<file path="config.mk">
export PLATFORM = asap7
export DESIGN_NAME = fifo_n_sync
export DESIGN_NICKNAME = d
export VERILOG_FILES = /design/src/rtl/fifo_n_pkg.sv /design/src/rtl/fifo_relay_stage.sv /design/src/rtl/fifo_n_sync.sv
export SDC_FILE = /design/constraint.sdc
export NUM_CORES = 1
export LEC_CHECK = 0
export BUFFER_PORTS_ARGS = -buffer_cell BUFx2_ASAP7_75t_R
export CORE_AREA = 1 1 9.1 9.3
export CORNER = TC
export DETAILED_ROUTE_END_ITERATION = 10
export DIE_AREA = 0 0 10.1 10.3
export PLACE_DENSITY = 0.71
export SLEW_MARGIN = 15
export SYNTH_ARGS = -nofsm -noshare
export SYNTH_HDL_FRONTEND = slang
export SYNTH_SLANG_ARGS = --single-unit
</file>
<file path="constraint.sdc">
# times in ps, capacitances in fF
create_clock -name clk -period 360 [get_ports clk]
set_input_delay 18 -clock clk [delete_from_list [all_inputs] [get_ports clk]]
set_output_delay 18 -clock clk [all_outputs]
set_load 2 [all_outputs]
</file>
<file path="src/rtl/fifo_n_pkg.sv">
// rtl/fifo_n_pkg.sv - shared constants and helpers for the synchronous relay FIFO
package fifo_n_pkg;

    // Smallest depth for which the head/input stage split is meaningful
    localparam int MIN_DEPTH = 2;

    // Lowest legal almost-full threshold; the upper bound is the depth itself
    localparam int AFULL_MIN = 1;

    // Occupancy counter width able to represent 0..depth inclusive
    function automatic int cnt_width(input int depth);
        return $clog2(depth + 1);
    endfunction

endpackage

</file>
<file path="src/rtl/fifo_relay_stage.sv">
// rtl/fifo_relay_stage.sv - one elastic stage: valid/data registers and capture strobe
module fifo_relay_stage #(
    parameter int DATA_WIDTH = 8
) (
    input  logic                  clk,
    input  logic                  rst,
    input  logic                  flush,
    input  logic                  load,
    input  logic                  take,
    input  logic [DATA_WIDTH-1:0] d,
    output logic                  valid,
    output logic [DATA_WIDTH-1:0] q,
    output logic                  fire
);

    // Capture on load, empty on take; flush drops the token but keeps the data bits
    always_ff @(posedge clk) begin
        if (rst) begin
            valid <= 1'b0;
            q     <= '0;
            fire  <= 1'b0;
        end else if (flush) begin
            valid <= 1'b0;
            fire  <= 1'b0;
        end else begin
            fire <= load;
            if (load) begin
                q     <= d;
                valid <= 1'b1;
            end else if (take) begin
                valid <= 1'b0;
            end
        end
    end

endmodule

</file>
<file path="src/rtl/fifo_n_sync.sv">
// rtl/fifo_n_sync.sv - clocked N-stage elastic FIFO with drive/free handshake
module fifo_n_sync
    import fifo_n_pkg::*;
#(
    parameter int DATA_WIDTH  = 8,
    parameter int RELAY_NUMS  = 5,
    parameter int AFULL_LEVEL = 4
) (
    input  logic                               clk,
    input  logic                               rst,
    input  logic                               i_drive,
    output logic                               o_free,
    input  logic [DATA_WIDTH-1:0]              i_data,
    output logic                               o_driveNext,
    input  logic                               i_freeNext,
    output logic [DATA_WIDTH-1:0]              o_data,
    output logic [RELAY_NUMS-1:0]              o_fire_n,
    output logic [cnt_width(RELAY_NUMS)-1:0]   o_count,
    output logic                               o_afull,
    output logic                               o_empty,
    input  logic                               i_flush
);

    localparam int                N        = RELAY_NUMS;
    localparam int                CNT_W    = cnt_width(RELAY_NUMS);
    localparam logic [CNT_W-1:0]  CNT_ONE  = CNT_W'(1);
    localparam logic [CNT_W-1:0]  AFULL_AT = CNT_W'(AFULL_LEVEL);

    if (RELAY_NUMS < MIN_DEPTH) begin : g_bad_depth
        $error("fifo_n_sync: RELAY_NUMS must be at least %0d", MIN_DEPTH);
    end
    if (AFULL_LEVEL < AFULL_MIN || AFULL_LEVEL > RELAY_NUMS) begin : g_bad_afull
        $error("fifo_n_sync: AFULL_LEVEL must lie in %0d..RELAY_NUMS", AFULL_MIN);
    end

    logic [N-1:0]          valid;
    logic [N-1:0]          ready;
    logic [N-1:0]          take;
    logic [N-1:0]          load;
    logic [DATA_WIDTH-1:0] q [N];
    logic [CNT_W-1:0]      count;
    logic                  accept;
    logic                  deliver;

    // Ready ripples from the consumer back to the input stage so a full pipe can still move
    always_comb begin
        logic rdy;
        rdy   = i_freeNext;
        take  = '0;
        ready = '0;
        for (int k = N - 1; k >= 0; k--) begin
            take[k]  = valid[k] & rdy;
            ready[k] = ~valid[k] | take[k];
            rdy      = ready[k];
        end
    end

    // A stage loads from its upstream neighbour whenever it can make room this cycle
    always_comb begin
        load    = '0;
        load[0] = i_drive & ready[0] & ~i_flush;
        for (int k = 1; k < N; k++) begin
            load[k] = valid[k-1] & ready[k];
        end
    end

    for (genvar k = 0; k < N; k++) begin : g_stage
        logic [DATA_WIDTH-1:0] stage_d;
        if (k == 0) begin : g_head_in
            assign stage_d = i_data;
        end else begin : g_chain
            assign stage_d = q[k-1];
        end

        fifo_relay_stage #(
            .DATA_WIDTH (DATA_WIDTH)
        ) u_stage (
            .clk   (clk),
            .rst   (rst),
            .flush (i_flush),
            .load  (load[k]),
            .take  (take[k]),
            .d     (stage_d),
            .valid (valid[k]),
            .q     (q[k]),
            .fire  (o_fire_n[k])
        );
    end

    assign accept  = load[0];
    assign deliver = take[N-1];

    // Occupancy tracks accepted minus delivered tokens; flush empties everything at once
    always_ff @(posedge clk) begin
        if (rst || i_flush) begin
            count <= '0;
        end else if (accept && !deliver) begin
            count <= count + CNT_ONE;
        end else if (!accept && deliver) begin
            count <= count - CNT_ONE;
        end
    end

    assign o_free      = ready[0] & ~i_flush & ~rst;
    assign o_driveNext = valid[N-1];
    assign o_data      = q[N-1];
    assign o_count     = count;
    assign o_afull     = (count >= AFULL_AT);
    assign o_empty     = (count == '0);

endmodule

</file>
<file path="asap7_excerpts/config.mk">
# Some lines of asap7/config.mk
# A value set with ?= is a default, which the design's own settings replace.
export DONT_USE_CELLS          = *x1p*_ASAP7* *xp*_ASAP7*
export DONT_USE_CELLS          += SDF* ICG*
export PLACE_DENSITY ?= 0.60
export MIN_ROUTING_LAYER       ?= M2
export MIN_CLK_ROUTING_LAYER   ?= M4
export MAX_ROUTING_LAYER       ?= M7
</file>
<file path="asap7_excerpts/tech.lef">
# Some lines of asap7/lef/asap7_tech_1x_201209.lef
LAYER M2
  TYPE ROUTING ;
  DIRECTION HORIZONTAL ;
  WIDTH 0.018 ;
  PITCH 0.045 0.036 ;
END M2
LAYER M3
  TYPE ROUTING ;
  DIRECTION VERTICAL ;
  PITCH 0.036 ;
  WIDTH 0.018 ;
END M3
LAYER M4
  TYPE ROUTING ;
  DIRECTION HORIZONTAL ;
  PITCH 0.048 ;
  WIDTH 0.024 ;
END M4
LAYER M5
  TYPE ROUTING ;
  DIRECTION VERTICAL ;
  PITCH 0.048 ;
  WIDTH 0.024 ;
END M5
LAYER M6
  TYPE ROUTING ;
  DIRECTION HORIZONTAL ;
  PITCH 0.064 ;
  WIDTH 0.032 ;
END M6
LAYER M7
  TYPE ROUTING ;
  DIRECTION VERTICAL ;
  PITCH 0.064 ;
  WIDTH 0.032 ;
  TYPE ROUTING ;
  DIRECTION VERTICAL ;
END M7
# Some lines of asap7/lef/asap7sc7p5t_28_R_1x_220121a.lef
SITE asap7sc7p5t
  CLASS CORE ;
  SIZE 0.054 BY 0.270 ;
END asap7sc7p5t
</file>
<file path="asap7_excerpts/setRC.tcl">
# Some lines of asap7/setRC.tcl
# Resistance in kohm and capacitance in fF, per um of wire. Final timing uses extracted values instead.
set_layer_rc -layer M2 -resistance 4.62311E-02 -capacitance 1.84542E-01
set_layer_rc -layer M3 -resistance 3.63251E-02 -capacitance 1.53955E-01
set_layer_rc -layer M4 -resistance 2.03083E-02 -capacitance 1.89434E-01
set_layer_rc -layer M5 -resistance 1.93005E-02 -capacitance 1.71593E-01
set_layer_rc -layer M6 -resistance 1.18619E-02 -capacitance 1.76146E-01
set_layer_rc -layer M7 -resistance 1.25311E-02 -capacitance 1.47030E-01
set_wire_rc -signal -resistance 3.23151E-02 -capacitance 1.73323E-01
set_wire_rc -clock -resistance 5.13971E-02 -capacitance 1.44549E-01
</file>
<file path="asap7_excerpts/cells.lib">
/* Excerpt of the cell library that the flow read, with its values unchanged. It holds, for a
   selection of cell families, the type with the most total area after synthesis (run 1). It also
   covers part of the worst setup path after layout (run 1). Delay tables are given for some arcs of
   that path, cut to the rows and columns near its slews and loads. All files have the units and
   conditions of the first. Other cells, attributes and tables are omitted. */
/* asap7/lib/NLDM/asap7sc7p5t_OA_RVT_TT_nldm_211120.lib.gz */
library (asap7sc7p5t_OA_RVT_TT_nldm_211120) {
  delay_model : table_lookup;
  capacitive_load_unit (1,ff);
  leakage_power_unit : "1pW";
  time_unit : "1ps";
  voltage_unit : "1V";
  nom_temperature : 25;
  nom_voltage : 0.7;
  operating_conditions (PVT_0P7V_25C) {
    process : 1;
    temperature : 25;
    voltage : 0.7;
  }
  lu_table_template (delay_template_7x7_x1) {
    variable_1 : input_net_transition;
    variable_2 : total_output_net_capacitance;
  }
  cell (OA211x2_ASAP7_75t_R) {
    area : 0.11664;
    leakage_power () {
      value : 158.446;
    }
    pin (Y) {
      direction : output;
      function : "(A1 * B * C) + (A2 * B * C)";
      timing () {
        related_pin : "A2";
        timing_sense : positive_unate;
        timing_type : combinational;
        cell_rise (delay_template_7x7_x1) {
          index_1 ("40, 80, 160, 320");
          index_2 ("1.44, 2.88, 5.76");
          values ( \
            "35.6082, 39.7212, 46.6285", \
            "43.3734, 47.622, 54.6366", \
            "53.8112, 58.2052, 65.3006", \
            "66.3498, 71.3217, 78.7288" \
          );
        }
      }
    }
    pin (A1) {
      direction : input;
      capacitance : 0.488092;
    }
    pin (A2) {
      direction : input;
      capacitance : 0.516908;
    }
    pin (B) {
      direction : input;
      capacitance : 0.393812;
    }
    pin (C) {
      direction : input;
      capacitance : 0.404454;
    }
  }
}
/* asap7/lib/NLDM/asap7sc7p5t_SEQ_RVT_TT_nldm_220123.lib */
library (asap7sc7p5t_SEQ_RVT_TT_nldm_220123) {
  lu_table_template (delay_template_7x7) {
    variable_1 : input_net_transition;
    variable_2 : total_output_net_capacitance;
  }
  cell (DFFHQNx1_ASAP7_75t_R) {
    area : 0.2916;
    leakage_power () {
      value : 229.737;
    }
    pin (QN) {
      direction : output;
      function : "IQN";
      timing () {
        related_pin : "CLK";
        timing_sense : non_unate;
        timing_type : rising_edge;
        cell_fall (delay_template_7x7) {
          index_1 ("40, 80");
          index_2 ("1.44, 2.88, 5.76");
          values ( \
            "61.2689, 69.5821, 82.014", \
            "69.0054, 77.3232, 89.7627" \
          );
        }
      }
    }
    pin (CLK) {
      direction : input;
      capacitance : 0.474736;
    }
    pin (D) {
      direction : input;
      capacitance : 0.558822;
    }
    ff (IQN,IQNN) {
      clocked_on : "CLK";
      next_state : "!D";
    }
  }
}
/* asap7/lib/NLDM/asap7sc7p5t_SIMPLE_RVT_TT_nldm_211120.lib.gz */
library (asap7sc7p5t_SIMPLE_RVT_TT_nldm_211120) {
  lu_table_template (delay_template_7x7_x1) {
    variable_1 : input_net_transition;
    variable_2 : total_output_net_capacitance;
  }
  cell (NAND2x1_ASAP7_75t_R) {
    area : 0.08748;
    leakage_power () {
      value : 91.2355;
    }
    pin (Y) {
      direction : output;
      function : "(!A) + (!B)";
    }
    pin (A) {
      direction : input;
      capacitance : 0.990183;
    }
    pin (B) {
      direction : input;
      capacitance : 0.990331;
    }
  }
  cell (NOR2x1_ASAP7_75t_R) {
    area : 0.08748;
    pin (Y) {
      direction : output;
      function : "(!A * !B)";
      timing () {
        related_pin : "A";
        timing_sense : negative_unate;
        timing_type : combinational;
        cell_rise (delay_template_7x7_x1) {
          index_1 ("20, 40, 80");
          index_2 ("1.44, 2.88, 5.76");
          values ( \
            "16.6966, 22.4117, 33.688", \
            "20.6124, 27.3509, 39.1046", \
            "25.9927, 34.468, 48.3573" \
          );
        }
      }
    }
    pin (A) {
      direction : input;
      capacitance : 1.00136;
    }
    pin (B) {
      direction : input;
      capacitance : 1.01718;
    }
  }
  cell (OR4x2_ASAP7_75t_R) {
    area : 0.11664;
    pin (Y) {
      direction : output;
      function : "(A) + (B) + (C) + (D)";
      timing () {
        related_pin : "A";
        timing_sense : positive_unate;
        timing_type : combinational;
        cell_fall (delay_template_7x7_x1) {
          index_1 ("40, 80");
          index_2 ("1.44, 2.88, 5.76, 11.52");
          values ( \
            "49.2472, 53.9506, 61.3299, 73.3455", \
            "59.99, 64.7534, 72.1486, 84.2366" \
          );
        }
      }
    }
    pin (A) {
      direction : input;
      capacitance : 0.594252;
    }
    pin (B) {
      direction : input;
      capacitance : 0.551577;
    }
    pin (C) {
      direction : input;
      capacitance : 0.548324;
    }
    pin (D) {
      direction : input;
      capacitance : 0.565738;
    }
  }
}
</file>
# The excerpt's cells in the synthesized netlist (run 1)
[synth_cell_usage]
columns = ["cell", "n", "total_area_um2"]
rows = [
  ["DFFHQNx1", 53, 15.455],
  ["OA211x2", 43, 5.016],
  ["NAND2x1", 43, 3.762],
  ["NOR2x1", 6, 0.525],
  ["OR4x2", 1, 0.117],
  ["types not in the excerpt (16)", 102, 7.071],
  ["total", 248, 31.945],
]

# Cell delays on the worst setup path of the routed design (run 1)
# Loads are pin plus wire capacitance. Wire resistance can move a delay away from a plain table lookup.
[layout_launch]
kind = "reg2reg"
launch_clk_at_ps = 56.8
[layout_path_arcs]
columns = ["cell", "pins", "edges", "wire_delay_in_ps", "input_slew_ps", "output_load_fF", "arc_delay_ps"]
rows = [
  ["DFFHQNx1", "CLK to QN", "rise to fall", 0.0, 45.7, 3.58, 73.6],
  ["OR4x2", "A to Y", "fall to fall", 0.3, 40.5, 5.24, 59.8],
  ["NOR2x1", "A to Y", "fall to rise", 0.7, 32.1, 2.46, 23.5],
  ["OR3x1", "C to Y", "rise to rise", 0.1, 28.5, 13.44, 70.8],
  ["OA211x2", "A2 to Y", "rise to rise", 2.5, 126.6, 0.65, 47.1],
]
[layout_capture]
arrival_ps = 335.3
t_required_ps = 405.7
slack_ps = 70.3

==> flow_metrics.py, run 1 <==
metrics = {
    "grt": {
        "grt_start_max_net_pins": 45,
        "overall_fraction_of_global_route_tracks_in_use_pct": 4.94,
        "global_route.overflow_total": 0,
        "first_global_vias": 1723,
        "grt_first_pass_wirelength_microns": 678,
    },
    "setup_path": {
        "crit_path_max_incr_delay_ps": 74,
        "timing_startpoint_of_the_critical_path": "g_stage[4].u_stage.valid$_SDFFE_PP0P_",
        "critical_path.max_fanout": 16,
        "worstSetupStartpointType": "flop",
        "reg2reg_from": "g_stage[4].u_stage.valid$_SDFFE_PP0P_",
        "worstPathCellList": "OR4x2, NOR2x1, OR3x1, OA211x2",
        "r2r_cells": 4,
        "crit_path_top_delay_cell": "DFFHQNx1",
        "worst-r2r-setup-slack_ps": 70,
        "critPathKind": "flop to flop",
        "critPathRequiredTime_ps": 406,
        "timing.critical_path.arrival_ps": 335,
        "worstSetupEndpointType": "flop",
        "worst_r2r_endpoint": "g_stage[0].u_stage.q[5]$_SDFFE_PP0P_",
    },
    "sta": {
        "worst_pin_slew_ps": 221,
        "rsz0062_at_grt": "false",
        "final_critical_path_setup_slack_ps": 70.3,
        "clock.fmax_ghz": 3.45,
        "slew_headroom_pct": 30.9,
        "report.final.setup_viol": 0,
        "timing.final.hold_violations": 0,
        "timing.setup.tns_ps": 0,
        "period_minus_slack_ps": 290,
        "clock-skew-final_ps": 6.49,
        "timing.final.max_slew_violations": 0,
        "timing.final.crit_share_pct": 80.5,
    },
    "power": {
        "power.leakage_uw": 0.0347,
        "power.density_cell_area_nw_per_um2": 8210,
        "maximum_resistive_drop_on_vdd_mv": 3.09,
        "total_power_uw": 302,
    },
    "drt": {
        "route.detailed.drc": 0,
        "route.final.wire_length_microns": 379,
        "drt_first_pass_iters": 4,
        "dr.first_iter.drc_count": 37,
        "vias": 1898,
        "postRouteAntennaNets": 0,
        "vias_per_cell": 5.47,
        "wire_per_inst_microns": 1.09,
    },
    "logic_synthesis": {
        "post_synth_num_cell_types": 21,
        "largest_cells_by_area_after_synthesis": "DFFHQNx1 (48%), OA211x2 (16%), NAND2x1 (12%), INVx1 (6.7%), BUFx2 (4.1%)",
        "synth_area_leader_cell": "DFFHQNx1",
        "synth-async-reset-ratio_pct": 0,
        "syn-instance-count": 248,
        "dominant_synthesized_flop_cell": "DFFHQNx1",
        "area_share_of_the_largest_cell_type_after_synthesis_pct": 48.4,
        "mappedNetlistArea_sq_um": 31.9,
        "syn_area_per_cell_sq_um": 0.129,
        "synth.yosys.seq_area_share_pct": 48.4,
        "yosysWarningCount": 1,
        "postSynthNetCount": 261,
        "ff_latch_count_synth": 53,
    },
    "hold_path": {
        "timing.hold.worst_endpoint": "g_stage[4].u_stage.valid$_SDFFE_PP0P_",
        "holdPathStages": 4,
        "min-delay-start": "i_freeNext",
        "hold_path_class": "input port to flop",
    },
    "floorplanning": {
        "floorplan.initialDensity_pct": 49.0,
        "die_area_sq_um": 104,
        "floorplan.rows": 30,
        "ios": 33,
        "dieWidth_microns": 10.1,
        "fp.dieH_microns": 10.3,
        "floorplan.core_area_sq_um": 65.2,
    },
    "place": {
        "routability_cong": 0.486,
        "port_buffers": 32,
        "dp.final_hpwl_microns": 275,
        "place_ws_ps": 74.1,
        "postPlaceCellArea_sq_um": 34.3,
    },
    "final_layout": {
        "most-common-layout-cells": "BUFx2 (58), DFFHQNx1 (53), INVx1 (49)",
        "final_design_area_no_fill_sq_um": 36.8,
        "design.final.nets": 299,
        "area_growth_pct": 15.2,
        "proportion_of_layout_cells_with_a_drive_suffix_above_1_pct": 41.8,
        "utilization_pct": 56.5,
        "layout.cells.most_common": "BUFx2",
        "antenna_cells_inserted": 0,
    },
    "job": {
        "timing.max_cap.violations": 0,
    },
    "run_status": {
        "status": "completed",
    },
    "clock_network": {
        "ctsResizeCount": 0,
        "ctsLongestPathBuffers": 2,
        "cts.clk_slew.worst_paths_ps": 46,
        "cts_setup_buffers": 0,
        "tritoncts_clock_tree": "done",
        "clkLatencyLatePin_ps": 59,
        "clock-root-buffer": "BUFx2",
        "hold_buffer_count_at_cts": 21,
        "htree_levels": 2,
        "cts_inserted_buffers": 5,
        "cts_sinks": 53,
    },
}
==> power breakdown <==
group | internal (uW) | switching [uW] | leakage, uW
clock | 44.8 | 56.4 | 0.00126
sequential | 177 | 2.83 | 0.0117
combinational | 11.4 | 9.81 | 0.0218
==> cells by family (layout without fill, tap and decap cells) <==
kind of cell           count (synthesis)  count (layout)  synth area share, %
AND/OR/NAND/NOR                       72              72                 20.4
buffers and inverters                 71             110                 12.1
flip-flops                            53              53                 48.4
AO/OA/AOI/OAI                         50              50                 18.1
XOR/XNOR                               2               2                 1.00
==> registers in the layout (all words and copies together) (netlist names) <==
signal                 cells
g_stage.u_stage.fire       5
o_count                    3
g_stage.u_stage.valid      5
g_stage.u_stage.q         40
==> layout make-up <==
type | count | area (sq um)
clock buffers | 6 | 0.802
well taps | 60 | 1.75
inverters | 49 | 2.14
repair buffers | 53 | 3.86
fillers | 357 | 28.4
flip-flops and latches | 53 | 15.5
multi-input cells | 124 | 12.6
clock inverters | 2 | 0.175
==> how the worst max path moves through the flow <==
stage	endpoint	slack, ps	cells past startpoint
finish	g_stage[0].u_stage.q[5]$_SDFFE_PP0P_	70	4
global route	g_stage[0].u_stage.q[4]$_SDFFE_PP0P_	57	4
CTS	g_stage[0].u_stage.q[5]$_SDFFE_PP0P_	68	4
detailed placement	g_stage[0].u_stage.q[5]$_SDFFE_PP0P_	74	4
global placement	g_stage[0].u_stage.q[5]$_SDFFE_PP0P_	79	4
floorplan	g_stage[1].u_stage.q[6]$_SDFFE_PP0P_	88	6
==> Yosys cell counts, types with 3 or more instances <==
library cell	count
AND2x2	6
AND3x1	5
BUFx2	18
BUFx3	3
DFFHQNx1	53
INVx1	49
NAND2x1	43
NOR2x1	6
OA211x2	43
OA21x2	4
OR2x2	3
OR3x1	3
==> metrics by stage <==
step / hold slack (ps) / cells
2_1_floorplan: 28.9 / 248
3_3_place_gp: 49.1 / 318
3_5_place_dp: 49.1 / 318
4_1_cts: 4.19 / 347
5_1_grt: 3.15 / 347
6_report: 6.27 / 347
==> per-layer routing <==
layer	wire (microns)	share of wire (%)	up-vias	track usage, %
M6	0	0	0	0
M2	159	42	949	10.6
M4	31	8.2	20	2.79
M1	-	-	860	-
M5	10	2.6	0	1.67
M3	176	46	69	9.25
M7	0	0	-	0
==> critical path, delay by kind of cell, from the launching register on <==
family	cells	cell delay, ps
compound gates	1	47
simple gates	3	154
flops	1	74
(Power assumes the default switching activity.)
==> run 2: changes to the inputs <==
==> constraint.sdc (replaced) <==
# times in ps, capacitances in fF
create_clock -name clk -period 270 [get_ports clk]
set_input_delay 13.5 -clock clk [delete_from_list [all_inputs] [get_ports clk]]
set_output_delay 13.5 -clock clk [all_outputs]
set_load 2 [all_outputs]
==> run 2 against run 1 <==
  * Critical path depth rose by 1
  * Largest power group unchanged
  * Highest routed layer unchanged
  * Sequential share of layout area fell by 0.48 points
  * Hold slack got worse by 3.1 ps
  * Register-to-register slack got worse by 61 ps
==> flow_metrics.py, run 2 (synthesis gave the netlist of run 1 again) <==
metrics = {
    "sta": {
        "timing.final.max_slew_violations": 0,
        "worst_pin_slew_ps": 128,
        "timing.final.hold_violations": 0,
        "timing.final.crit_share_pct": 96.5,
        "hold-worst-slack_ps": 3.18,
        "timing.setup.tns_ps": 0,
        "rsz0062_at_grt": "false",
        "slew_headroom_pct": 59.9,
        "report.final.setup_viol": 0,
        "period_minus_slack_ps": 260,
        "clock-skew-final_ps": 6.18,
        "clock.fmax_ghz": 3.84,
    },
    "clock_network": {
        "tritoncts_clock_tree": "done",
        "clkLatencyLatePin_ps": 58,
        "cts_inserted_buffers": 5,
        "hold_buffer_count_at_cts": 25,
        "ctsLongestPathBuffers": 2,
        "htree_levels": 2,
        "ctsResizeCount": 0,
        "cts.clk_slew.worst_paths_ps": 45,
        "cts_sinks": 53,
        "clock-root-buffer": "BUFx2",
        "cts_setup_buffers": 0,
    },
    "final_layout": {
        "design.final.nets": 308,
        "number_of_flip_flops_under_the_largest_register_name": 40,
        "proportion_of_layout_cells_with_a_drive_suffix_above_1_pct": 43.6,
        "utilization_pct": 57.1,
        "layout.cells.most_common": "BUFx2",
        "most-common-layout-cells": "BUFx2 (63), DFFHQNx1 (53), INVx1 (49)",
        "fillerInstances": 344,
        "top_register": "g_stage.u_stage.q",
        "area_growth_pct": 16.6,
        "antenna_cells_inserted": 0,
        "largest_registers": "g_stage.u_stage.q x40, g_stage.u_stage.fire x5, g_stage.u_stage.valid x5",
    },
    "setup_path": {
        "critPathKind": "flop to flop",
        "timing.critical_path.arrival_ps": 318,
        "reg2reg_from": "g_stage[3].u_stage.valid$_SDFFE_PP0P_",
        "worstSetupStartpointType": "flop",
        "worst-r2r-setup-slack_ps": 10,
        "r2r_cells": 5,
        "timing_startpoint_of_the_critical_path": "g_stage[3].u_stage.valid$_SDFFE_PP0P_",
        "critical_path.max_fanout": 7,
        "critPathRequiredTime_ps": 328,
        "worstSetupEndpointType": "flop",
    },
    "drt": {
        "vias": 1960,
        "route.detailed.drc": 0,
        "drt_first_pass_iters": 4,
        "dr.first_iter.drc_count": 60,
        "wire_per_inst_microns": 1.15,
        "route.final.wire_length_microns": 408,
        "vias_per_cell": 5.51,
        "postRouteAntennaNets": 0,
    },
    "hold_path": {
        "holdPathStages": 4,
        "min-delay-start": "i_freeNext",
        "hold_path_class": "input port to flop",
    },
    "floorplanning": {
        "die_area_sq_um": 104,
        "floorplan.rows": 30,
        "ios": 33,
        "fp.dieH_microns": 10.3,
        "dieWidth_microns": 10.1,
        "floorplan.core_area_sq_um": 65.2,
        "floorplan.initialDensity_pct": 49.0,
    },
    "power": {
        "total_power_uw": 370,
        "power.leakage_uw": 0.0354,
        "power.density_cell_area_nw_per_um2": 9940,
        "maximum_resistive_drop_on_vdd_mv": 2.70,
    },
    "grt": {
        "grt.busiest_layer": "M2",
        "use_m3_pct": 9.63,
        "grt_first_pass_wirelength_microns": 706,
        "globalRoutem2Util_pct": 11.2,
        "grt_start_max_net_pins": 27,
        "global_route.overflow_total": 0,
        "overall_fraction_of_global_route_tracks_in_use_pct": 5.10,
        "first_global_vias": 1796,
        "grt_util_m4_pct": 2.07,
    },
    "place": {
        "port_buffers": 32,
        "dp.final_hpwl_microns": 279,
        "routability_cong": 0.488,
    },
    "job": {
        "timing.max_cap.violations": 0,
    },
    "run_status": {
        "status": "completed",
    },
}
==> run 2: changes by cell type in the layout (fill, tap and decap cells not counted) <==
| cell | delta |
|---|---|
| BUFx2 | +5 |
| BUFx6f | +1 |
| BUFx24 | -1 |
| BUFx3 | +4 |
==> run 2: layout make-up <==
cell class	count	area [sq um]	share of cell area (%)
flip-flops and latches	53	15.5	41.5
multi-input cells	124	12.6	33.9
repair buffers	62	4.65	12.5
inverters	49	2.14	5.76
well taps	60	1.75	4.70
clock buffers	6	0.437	1.17
clock inverters	2	0.175	0.470
==> run 2: final timing paths <==
check	to
worst max register to register	o_count[1]$_SDFFE_PP0P_
worst min register to register	o_count[2]$_SDFFE_PP0P_
worst min-delay path	g_stage[2].u_stage.valid$_SDFFE_PP0P_
worst max-delay path	o_count[1]$_SDFFE_PP0P_
==> run 2: through the flow <==
step / instance area (sq um) / setup WS [ps] / instances
2_1_floorplan: 32.0 / 0.869 / 248
3_3_place_gp: 34.8 / 20.2 / 323
3_5_place_dp: 34.8 / 15.7 / 323
4_1_cts: 37.2 / 9.96 / 356
5_1_grt: 37.2 / 1.69 / 356
6_report: 37.2 / 9.54 / 356
==> run 2: power breakdown <==
| part | switching, uW | internal, uW |
|---|---|---|
| logic | 13.8 | 16.4 |
| clock network | 73.4 | 26.8 |
| registers | 3.74 | 236 |
==> run 2: worst max-delay path, stage by stage (launching register included) <==
cell      delay, ps
DFFHQNx1         65
OR4x2            59
OA211x2          49
OR2x2            31
AND4x1           19
OR4x1            37
==> run 2: routing by layer <==
layer	wire length [microns]	share of wire (%)
M7	0	0
M6	0	0
M5	16	3.9
M4	29	7.1
M3	191	47
M2	171	42
==> run 3: changes to the inputs <==
--- a/config.mk
+++ b/config.mk
@@ -6,11 +6,12 @@
 export NUM_CORES = 1
 export LEC_CHECK = 0
 export BUFFER_PORTS_ARGS = -buffer_cell BUFx2_ASAP7_75t_R
-export CORE_AREA = 1 1 9.1 9.3
+export CORE_AREA = 1 1 10.4 8.3
 export CORNER = TC
 export DETAILED_ROUTE_END_ITERATION = 10
-export DIE_AREA = 0 0 10.1 10.3
+export DIE_AREA = 0 0 11.4 9.3
 export PLACE_DENSITY = 0.71
+export SKIP_LAST_GASP = 1
 export SLEW_MARGIN = 15
 export SYNTH_ARGS = -nofsm -noshare
 export SYNTH_HDL_FRONTEND = slang
==> run 3 against run 2 <==
  * Design area grew 1.1%
  * Critical path type unchanged
  * Clock power increased by 58%
  * Global-route usage down 0.079 points
  * Critical path depth unchanged
  * Via count rose by 1.2%
  * First-iteration DRC count grew 3.3%
  * Count of clock-buffer cells in the layout is 2 higher
  * Largest cell class unchanged
  * Non-clock buffer count rose by 1
  * Die area grew 1.9%
  * Final cell count is 2.0% lower
  * Maximum frequency shrank 0.16%
  * Largest power group unchanged
==> flow_metrics.py, run 3 (synthesis gave the netlist of run 1 again) <==
metrics = {
    "final_layout": {
        "largest_registers": "g_stage.u_stage.q x40, g_stage.u_stage.fire x5, g_stage.u_stage.valid x5",
        "design.final.nets": 309,
        "number_of_flip_flops_under_the_largest_register_name": 40,
        "top_register": "g_stage.u_stage.q",
        "most-common-layout-cells": "BUFx2 (62), DFFHQNx1 (53), INVx1 (49)",
        "antenna_cells_inserted": 0,
        "fillerInstances": 355,
        "proportion_of_layout_cells_with_a_drive_suffix_above_1_pct": 43.8,
        "area_growth_pct": 17.8,
        "layout.cells.most_common": "BUFx2",
    },
    "sta": {
        "worst_pin_slew_ps": 97.7,
        "report.final.setup_viol": 0,
        "period_minus_slack_ps": 261,
        "final_critical_path_setup_slack_ps": 9.11,
        "timing.final.max_slew_violations": 0,
        "timing.final.crit_share_pct": 96.6,
        "clock-skew-final_ps": 6.38,
        "rsz0062_at_grt": "false",
        "timing.final.hold_violations": 0,
        "timing.setup.tns_ps": 0,
        "clock.fmax_ghz": 3.83,
        "slew_headroom_pct": 69.5,
    },
    "floorplanning": {
        "floorplan.initialDensity_pct": 48.7,
        "dieWidth_microns": 11.4,
        "floorplan.core_area_sq_um": 65.6,
        "fp.dieH_microns": 9.30,
        "ios": 33,
        "die_area_sq_um": 106,
        "floorplan.rows": 26,
    },
    "setup_path": {
        "cp_depth": 5,
        "worst_r2r_endpoint": "o_count[1]$_SDFFE_PP0P_",
        "critPathRequiredTime_ps": 329,
        "critPathKind": "flop to flop",
        "r2r_cells": 5,
        "worst-r2r-setup-slack_ps": 9,
        "worstSetupEndpointType": "flop",
        "crit_path_max_incr_delay_ps": 66,
        "critical_path.max_fanout": 7,
        "reg2reg_from": "g_stage[3].u_stage.valid$_SDFFE_PP0P_",
        "timing_startpoint_of_the_critical_path": "g_stage[3].u_stage.valid$_SDFFE_PP0P_",
        "worstSetupStartpointType": "flop",
        "crit_path_top_delay_cell": "DFFHQNx1",
        "worstPathCellList": "OR4x2, OA211x2, OR2x2, AND4x1, OR4x1",
        "timing.critical_path.buf_inv": 0,
        "critical_path.top_delay_family": "simple AND/OR/NAND/NOR gates",
        "timing.critical_path.arrival_ps": 320,
    },
    "place": {
        "routability_cong": 0.532,
        "port_buffers": 32,
        "dp.final_hpwl_microns": 291,
        "place_ws_ps": 16.9,
    },
    "clock_network": {
        "clkLatencyLatePin_ps": 58,
        "htree_levels": 2,
        "ctsResizeCount": 0,
        "hold_buffer_count_at_cts": 25,
        "cts_inserted_buffers": 5,
        "clock-root-buffer": "BUFx2",
        "cts_setup_buffers": 0,
        "cts.clk_slew.worst_paths_ps": 46,
        "tritoncts_clock_tree": "done",
        "ctsLongestPathBuffers": 2,
        "cts_sinks": 53,
    },
    "drt": {
        "vias_per_cell": 5.68,
        "postRouteAntennaNets": 0,
        "route.detailed.drc": 0,
        "dr.first_iter.drc_count": 62,
        "vias": 1983,
        "wire_per_inst_microns": 1.16,
        "route.final.wire_length_microns": 404,
        "drt_first_pass_iters": 3,
    },
    "run_status": {
        "status": "completed",
    },
    "grt": {
        "global_route.overflow_total": 0,
        "grt_first_pass_wirelength_microns": 718,
        "overall_fraction_of_global_route_tracks_in_use_pct": 5.02,
        "grt_start_max_net_pins": 27,
        "first_global_vias": 1805,
    },
    "power": {
        "maximum_resistive_drop_on_vdd_mv": 3.87,
        "total_power_uw": 428,
        "power.leakage_uw": 0.0366,
        "power.density_cell_area_nw_per_um2": 11400,
    },
    "hold_path": {
        "min-delay-start": "i_freeNext",
        "timing.hold.worst_endpoint": "g_stage[2].u_stage.valid$_SDFFE_PP0P_",
        "holdPathStages": 4,
        "hold_path_class": "input port to flop",
    },
    "job": {
        "timing.max_cap.violations": 0,
    },
}
## run 3: cell types whose count changed in the layout (fill, tap and decap cells not counted)
cell / before / now
INVx3: 1 / 0
BUFx10: 0 / 2
BUFx6f: 1 / 0
INVx5: 1 / 0
BUFx24: 0 / 1
BUFx2: 63 / 62
BUFx3: 4 / 6
## run 3: worst reg2reg max path, stage by stage, from the launching register on
cell and delay (ps):
DFFHQNx1 66, OR4x2 59, OA211x2 50, OR2x2 32, AND4x1 19, OR4x1 37
## run 3: worst max-delay path by stage
stage                                           endpoint  slack (ps)
global route                                      o_free           2
CTS                                               o_free          11
detailed placement               o_count[1]$_SDFFE_PP0P_          17
finish                           o_count[1]$_SDFFE_PP0P_           9
floorplan           g_stage[1].u_stage.q[6]$_SDFFE_PP0P_         0.9
global placement                 o_count[1]$_SDFFE_PP0P_          20
## run 3: layout make-up
class,count,area (sq um),share of cell area (%)
multi-input cells,124,12.6,33.6
repair buffers,63,4.68,12.4
clock buffers,8,1.21,3.22
well taps,52,1.52,4.03
inverters,49,2.14,5.70
flip-flops and latches,53,15.5,41.1
## run 3: per-stage QoR
step / hold WS [ps] / utilization (%) / std cells / instance area [sq um]
after floorplan: 24.4 / - / 248 / 32.0
after CTS: 1.59 / 57.4 / 349 / 37.6
after global placement: 44.6 / 52.8 / 316 / 34.6
after detailed placement: 44.9 / 52.8 / 316 / 34.6
after global routing: 2.34 / 57.4 / 349 / 37.6
final: 3.03 / 57.4 / 349 / 37.6
## run 3: power breakdown
group          switching, uW  leakage (uW)  internal, uW  total, uW
registers               3.83        0.0117           236        240
clock network           71.3       0.00167          86.6        158
logic                   13.7        0.0232          16.2       29.8
total                   88.8        0.0365           339        428
## run 3: layer usage
metal | track usage (%) | up-vias | wire (microns)
M2 | 12.5 | 1004 | 194
M6 | 0 | 0 | 0
M4 | 2.17 | 21 | 30
M1 | - | 880 | -
M3 | 8.41 | 78 | 166
M5 | 1.58 | 0 | 13
M7 | 0 | - | 0
